[config.mk]
export PLATFORM = ihp-sg13g2
export DESIGN_NAME = seg_scan_ctrl_flat
export DESIGN_NICKNAME = d
export VERILOG_FILES = /design/src/rtl/seg_scan_if.sv /design/src/rtl/seg_scan_ctrl.sv /design/src/flat_wrapper.sv
export SDC_FILE = /design/constraint.sdc
export NUM_CORES = 1
export LEC_CHECK = 0
export BUFFER_PORTS_ARGS = -buffer_cell sg13g2_buf_4
export CAP_MARGIN = 20
export CORE_MARGIN = 17
export CORE_UTILIZATION = 60
export CTS_BUF_LIST = sg13g2_buf_8 sg13g2_buf_16
export CTS_CLUSTER_DIAMETER = 40
export DETAILED_ROUTE_END_ITERATION = 6
export HOLD_SLACK_MARGIN = 0.08
export PLACE_DENSITY_LB_ADDON = 0.1
export RECOVER_POWER = 100
export SLEW_MARGIN = 0
export SYNTH_ARGS = -nofsm -noshare
export SYNTH_HDL_FRONTEND = slang
export SYNTH_SLANG_ARGS = --single-unit
[constraint.sdc]
create_clock -name CLK -period 2.4 [get_ports CLK]
set_clock_uncertainty 0.2 [all_clocks]
set_input_delay 0.24 -clock CLK [delete_from_list [all_inputs] [get_ports CLK]]
set_output_delay 0.24 -clock CLK [all_outputs]
set_load 0.05 [all_outputs]
[src/rtl/seg_scan_if.sv]
// Bundle of scan-enable, load and display-drive signals between a host and seg_scan_ctrl.
interface seg_scan_if #(
    parameter int NDIG = 4
);
    logic                EN;
    logic                LOAD;
    logic [4*NDIG-1:0]   DIN;
    logic                LZS;
    logic [3:0]          code;
    logic                BL_L;
    logic [NDIG-1:0]     dig_L;
    logic                FRAME;
    logic                PENDING;

    modport master (
        output EN, LOAD, DIN, LZS,
        input  code, BL_L, dig_L, FRAME, PENDING
    );

    modport slave (
        input  EN, LOAD, DIN, LZS,
        output code, BL_L, dig_L, FRAME, PENDING
    );
endinterface

[src/rtl/seg_scan_ctrl.sv]
// Multiplexed 7-segment scan controller: one shared decoder, NDIG digits, dead time per slot,
// double-buffered display data swapped at frame boundaries or while the scan is stopped.
module seg_scan_ctrl #(
    parameter int NDIG  = 4,
    parameter int DIV   = 50000,
    parameter int BLANK = 16
) (
    input  logic      CLK,
    input  logic      RST_L,
    seg_scan_if.slave bus
);
    localparam int CW = $clog2(DIV);
    localparam int IW = $clog2(NDIG);
    localparam int DW = 4 * NDIG;
    localparam logic [CW-1:0] CNT_LAST  = CW'(DIV - 1);
    localparam logic [CW-1:0] CNT_BLANK = CW'(BLANK);
    localparam logic [IW-1:0] IDX_LAST  = IW'(NDIG - 1);

    logic [CW-1:0]   r_cnt;
    logic [IW-1:0]   r_idx;
    logic [DW-1:0]   r_disp;
    logic [DW-1:0]   r_pbuf;
    logic            r_pend;
    logic [NDIG-1:0] r_dig_oh;
    logic            r_sup;

    logic            w_slot_end;
    logic            w_frame;
    logic            w_xfer;
    logic [CW-1:0]   w_cnt_nxt;
    logic [IW-1:0]   w_idx_nxt;
    logic [DW-1:0]   w_disp_nxt;
    logic [NDIG-1:0] w_hz;
    logic [NDIG-1:0] w_oh_nxt;
    logic            w_sup_nxt;
    logic [3:0]      w_code;

    assign w_slot_end = (r_cnt == CNT_LAST);
    assign w_frame    = bus.EN && w_slot_end && (r_idx == IDX_LAST);
    assign w_xfer     = r_pend && (w_frame || !bus.EN);
    assign w_disp_nxt = w_xfer ? r_pbuf : r_disp;

    always_comb begin
        w_cnt_nxt = '0;
        w_idx_nxt = '0;
        if (bus.EN) begin
            if (w_slot_end) begin
                w_cnt_nxt = '0;
                w_idx_nxt = (r_idx == IDX_LAST) ? '0 : r_idx + 1'b1;
            end else begin
                w_cnt_nxt = r_cnt + 1'b1;
                w_idx_nxt = r_idx;
            end
        end
    end

    // w_hz[i]: nibble i and every nibble above it are zero in the next display value
    always_comb begin : zero_scan
        logic acc;
        acc  = 1'b1;
        w_hz = '0;
        for (int i = NDIG - 1; i >= 0; i--) begin
            acc     = acc & (w_disp_nxt[4*i +: 4] == 4'h0);
            w_hz[i] = acc;
        end
    end

    always_comb begin
        w_oh_nxt = '0;
        for (int i = 0; i < NDIG; i++) begin
            w_oh_nxt[i] = (w_idx_nxt == IW'(i)) && (w_cnt_nxt >= CNT_BLANK);
        end
    end

    assign w_sup_nxt = (w_idx_nxt != '0) && w_hz[w_idx_nxt];

    always_comb begin
        w_code = 4'h0;
        for (int i = 0; i < NDIG; i++) begin
            if (r_idx == IW'(i)) begin
                w_code = r_disp[4*i +: 4];
            end
        end
    end

    // Digit enables and suppression are registered from next-state values so the
    // drivers come straight off flops, only qualified by EN.
    always_ff @(posedge CLK or negedge RST_L) begin
        if (!RST_L) begin
            r_cnt    <= '0;
            r_idx    <= '0;
            r_disp   <= '0;
            r_pbuf   <= '0;
            r_pend   <= 1'b0;
            r_dig_oh <= '0;
            r_sup    <= 1'b0;
        end else begin
            r_cnt    <= w_cnt_nxt;
            r_idx    <= w_idx_nxt;
            r_disp   <= w_disp_nxt;
            r_dig_oh <= w_oh_nxt;
            r_sup    <= w_sup_nxt;
            if (bus.LOAD) begin
                r_pbuf <= bus.DIN;
                r_pend <= 1'b1;
            end else if (w_xfer) begin
                r_pend <= 1'b0;
            end
        end
    end

    assign bus.dig_L   = ~(r_dig_oh & {NDIG{bus.EN}});
    assign bus.BL_L    = bus.EN & (|r_dig_oh) & ~(bus.LZS & r_sup);
    assign bus.code    = bus.EN ? w_code : 4'h0;
    assign bus.FRAME   = w_frame;
    assign bus.PENDING = r_pend;
endmodule

[src/flat_wrapper.sv]
// flat-port wrapper written by rule: the top's interface ports become plain ports
module seg_scan_ctrl_flat 
#(
    parameter int NDIG  = 4,
    parameter int DIV   = 50000,
    parameter int BLANK = 16
)
  (CLK, RST_L, bus_EN, bus_LOAD, bus_DIN, bus_LZS, bus_code, bus_BL_L, bus_dig_L, bus_FRAME, bus_PENDING);
  seg_scan_if #(.NDIG(NDIG)) bus_i ();
  input  logic CLK;
  input  logic RST_L;
  input wire logic [$bits(bus_i.EN)-1:0] bus_EN;
  input wire logic [$bits(bus_i.LOAD)-1:0] bus_LOAD;
  input wire logic [$bits(bus_i.DIN)-1:0] bus_DIN;
  input wire logic [$bits(bus_i.LZS)-1:0] bus_LZS;
  output wire logic [$bits(bus_i.code)-1:0] bus_code;
  output wire logic [$bits(bus_i.BL_L)-1:0] bus_BL_L;
  output wire logic [$bits(bus_i.dig_L)-1:0] bus_dig_L;
  output wire logic [$bits(bus_i.FRAME)-1:0] bus_FRAME;
  output wire logic [$bits(bus_i.PENDING)-1:0] bus_PENDING;
  assign bus_i.EN = bus_EN;
  assign bus_i.LOAD = bus_LOAD;
  assign bus_i.DIN = bus_DIN;
  assign bus_i.LZS = bus_LZS;
  assign bus_code = bus_i.code;
  assign bus_BL_L = bus_i.BL_L;
  assign bus_dig_L = bus_i.dig_L;
  assign bus_FRAME = bus_i.FRAME;
  assign bus_PENDING = bus_i.PENDING;
  seg_scan_ctrl #(.NDIG(NDIG), .DIV(DIV), .BLANK(BLANK)) u_core (.CLK(CLK), .RST_L(RST_L), .bus(bus_i));
endmodule
==> results.cfg <==
[run_status]
outcome = complete, no violations

[sta]
fanout_violations = 0
grt_setup_unrepaired = no
timing.fmax_mhz = 513
finalCritPeriodShare_pct = 81.2
hold_viol = 0
post-route-worst-setup-slack_ns = 0.452
setup_viol = 0
final.min_clock_period_ns = 1.95
worst_max_slew_pin_slew_ns = 0.333
number_of_max_slew_violations_in_the_final_report = 0
worst_slew_margin_rel_pct = 86.7
setup-tns-final_ns = 0

[yosys]
synth.top_cells.by_count = sg13g2_dfrbpq_1, sg13g2_mux2_1, sg13g2_nor2_1
yosys-top-cells-area = sg13g2_dfrbpq_1, sg13g2_mux2_1, sg13g2_nor2_1
postSynthRegisterBits = 56
syn_avg_cell_area_um2 = 21.1
synth_nets = 251
ys.warnings.count = 1
post_synth_num_cell_types = 32
netlist_area_um2 = 4860
seq_area_frac_synth_pct = 56.4
yosysTopAreaCellShare_pct = 56.4
yosysMostFrequentCell = sg13g2_dfrbpq_1
netlist_instances = 230
yosys_most_used_dff = sg13g2_dfrbpq_1
synthDominantAreaCellType = sg13g2_dfrbpq_1

[critical_path]
list_of_cells_traversed_by_the_critical_path = nand4_1 -> nor4_1 -> nand4_1 -> a21oi_2 -> buf_1 -> mux2_1
origin_of_the_critical_flop_to_flop_path = u_core.r_cnt[0]$_DFF_PN0_
worstSetupEndpointType = flip-flop
slowest_delay_ns = 0.29
critPathArrivalTime_ns = 1.80
cp.required_ns = 2.25
crit_top_cell = sg13g2_nand4_1
cp-startpoint = u_core.r_cnt[0]$_DFF_PN0_
critPathMaxFanout = 8
setup.worst_path.class = reg -> reg
critical-path-slowest-cell = sg13g2_nand4_1
worstSetupStartpointType = flip-flop

[flow_run]
cap_violations = 0

[placed_design]
post-place-ws_ns = 0.529
place.gp.congestion = 0.488
buffer_ports.inserted = 31
detailed_place.area_um2 = 5340
place.detailed.hpwl_mm = 5.49

[route]
postRouteAntennaNets = 0
viasPerCell = 6.13
wl_per_cell_um = 24.4
first_iter_violations = 109
firstDrtPassIters = 4
drt_drc_violations_left = 0
vias = 1814
wirelength_mm = 7.23

[power]
powerDensity_nw_per_um2 = 353
power.combinational.fraction_pct = 8.0
switching_share_of_power_pct = 14.8
power_dissipated_by_switching_net_loads_w = 0.000300
power.share.clock_pct = 23.3
leakage_nw = 166
max-vdd-ir-drop_mv = 2.65
power_frac_seq_pct = 68.7
power_report.internal_total_w = 0.00173

[clocking]
cts_post_setup_buffers_inserted = 0
cts_repair_resize_count = 0
cts_root_buffer = sg13g2_buf_8
cts.hold.buffers_added = 19
tritoncts = built
number_of_buffers_inserted_during_clock_tree_synthesis = 9
clk_latency_ns = 0.17
clk_path_buf_depth = 2
numClockSinks = 56
cts.htree.levels = 3
clk_transition_reported_paths_ns = 0.03

[grt]
grt_antenna_before_repair = 0
grt_remaining_overflow = 0
grt_pass1_vias = 1865
grt_max_degree = 9
grt_first_pass_wirelength_mm = 11.9
global_route.usage.total_pct = 6.89

[min_path]
holdCritStartpoint = u_core.r_pbuf[12]$_DFFE_PN0P_
holdCritPathClass = reg -> reg

[floorplanning]
fp.dieArea_um2 = 15400
tap_cells = 0
fp.dieH_um = 124
floorplan.io_pins = 32
floorplan.die.width_um = 124
initial_core_util_pct = 62.3
core.rowCount = 23
core_um2 = 7800

[final_layout]
count_of_antenna_diodes_in_the_layout = 0
synthToLayoutAreaGrowth_pct = 18.1
drive_gt1_share_pct = 4.73
num-nets-final = 319
fill_cells = 332
layout.cell_area.non_filler_um2 = 5740
==> power by group through the flow <==
stage | clock [W] | combinational, W | sequential (W)
final | 0.000473 | 0.000161 | 0.00139
after global routing | 0.000513 | 0.000175 | 0.00140
after CTS | 0.000482 | 0.000173 | 0.00139
after detailed placement | 0 | 0.000152 | 0.00140
after global placement | 0 | 0.000149 | 0.00140
after floorplan | 0 | 0.0000978 | 0.00139
==> cells in the final DEF (no fill, tap or decap), drive strengths merged <==
| cell | n |
|---|---|
| a22oi | 1 |
| inv | 6 |
| or2 | 3 |
| nor2b | 1 |
| dlygate4sd2 | 16 |
| nand3b | 2 |
| xnor2 | 9 |
| a21o | 1 |
| buf | 40 |
| nand4 | 7 |
| dlygate4sd3 | 19 |
| or3 | 1 |
| o21ai | 5 |
| dfrbpq | 56 |
| a221oi | 1 |
| nand2b | 4 |
| nor2 | 26 |
| nand3 | 6 |
| mux2 | 35 |
| and2 | 9 |
| nor3 | 7 |
| nand2 | 17 |
| and4 | 1 |
| a21oi | 2 |
| mux4 | 4 |
| nor4 | 7 |
| xor2 | 6 |
| or4 | 4 |
==> metrics by stage <==
stage	cells	total power, W	hold slack [ns]	util, %
final	296	0.00203	0.113	73.6
after floorplan	230	0.00149	0.0876	-
after detailed placement	268	0.00156	0.105	68.4
after global routing	296	0.00209	0.127	73.6
after global placement	268	0.00155	0.101	68.4
after CTS	296	0.00205	0.114	75.1
==> layer usage <==
metal / global-route usage, % / routed length [um] / up-vias / part of all wire (%)
Metal4: 0.154 / 213 / 0 / 2.9
Metal1: - / - / 990 / -
Metal3: 10.1 / 2970 / 25 / 41
Metal2: 18.4 / 4050 / 799 / 56
Metal5: 0 / 0 / - / 0
==> sequential cells by signal, summed over array words and instances, names as in the netlist <==
register,cells
u_core.bus.PENDING,1
u_core.r_disp,16
u_core.r_pbuf,16
u_core.r_cnt,16
u_core.r_sup,1
u_core.r_dig_oh,4
u_core.r_idx,2
==> worst paths after layout <==
| kind | to | slack [ns] | cells after the start |
|---|---|---|---|
| max in group asynchronous | u_core.r_cnt[1]$_DFF_PN0_ | 0.72 | 5 |
| min in group asynchronous | u_core.r_pbuf[12]$_DFFE_PN0P_ | 0.53 | 2 |
| hold reg to reg | u_core.r_disp[12]$_DFF_PN0_ | 0.11 | 1 |
| setup / recovery | u_core.r_disp[0]$_DFF_PN0_ | 0.45 | 6 |
| setup reg to reg | u_core.r_disp[0]$_DFF_PN0_ | 0.45 | 6 |
| hold / removal | u_core.r_disp[12]$_DFF_PN0_ | 0.11 | 1 |
==> critical path, delay by kind of cell, from the launching register on <==
family,cells,cell delay (ns)
compound gates,1,0.22
buf+inv,1,0.25
flops,1,0.23
mux,1,0.22
simple gates,3,0.70
==> cell families after synthesis <==
kind of cell / after synthesis / share of synthesized area [%]
buf+inv: 15 / 2.57
mux: 39 / 16.2
flops: 56 / 56.4
xor+xnor: 15 / 4.48
simple gates: 95 / 18.2
compound gates: 10 / 2.20
==> layout make-up <==
cell class | instances | area (um2) | area share, %
Timing Repair Buffer | 66 | 782 | 13.6
Inverter | 6 | 32.7 | 0.569
Multi-Input combinational cell | 159 | 1970 | 34.4
Sequential cell | 56 | 2740 | 47.8
Clock buffer | 9 | 212 | 3.70
No activity file was read; power rests on OpenSTA's default activity.
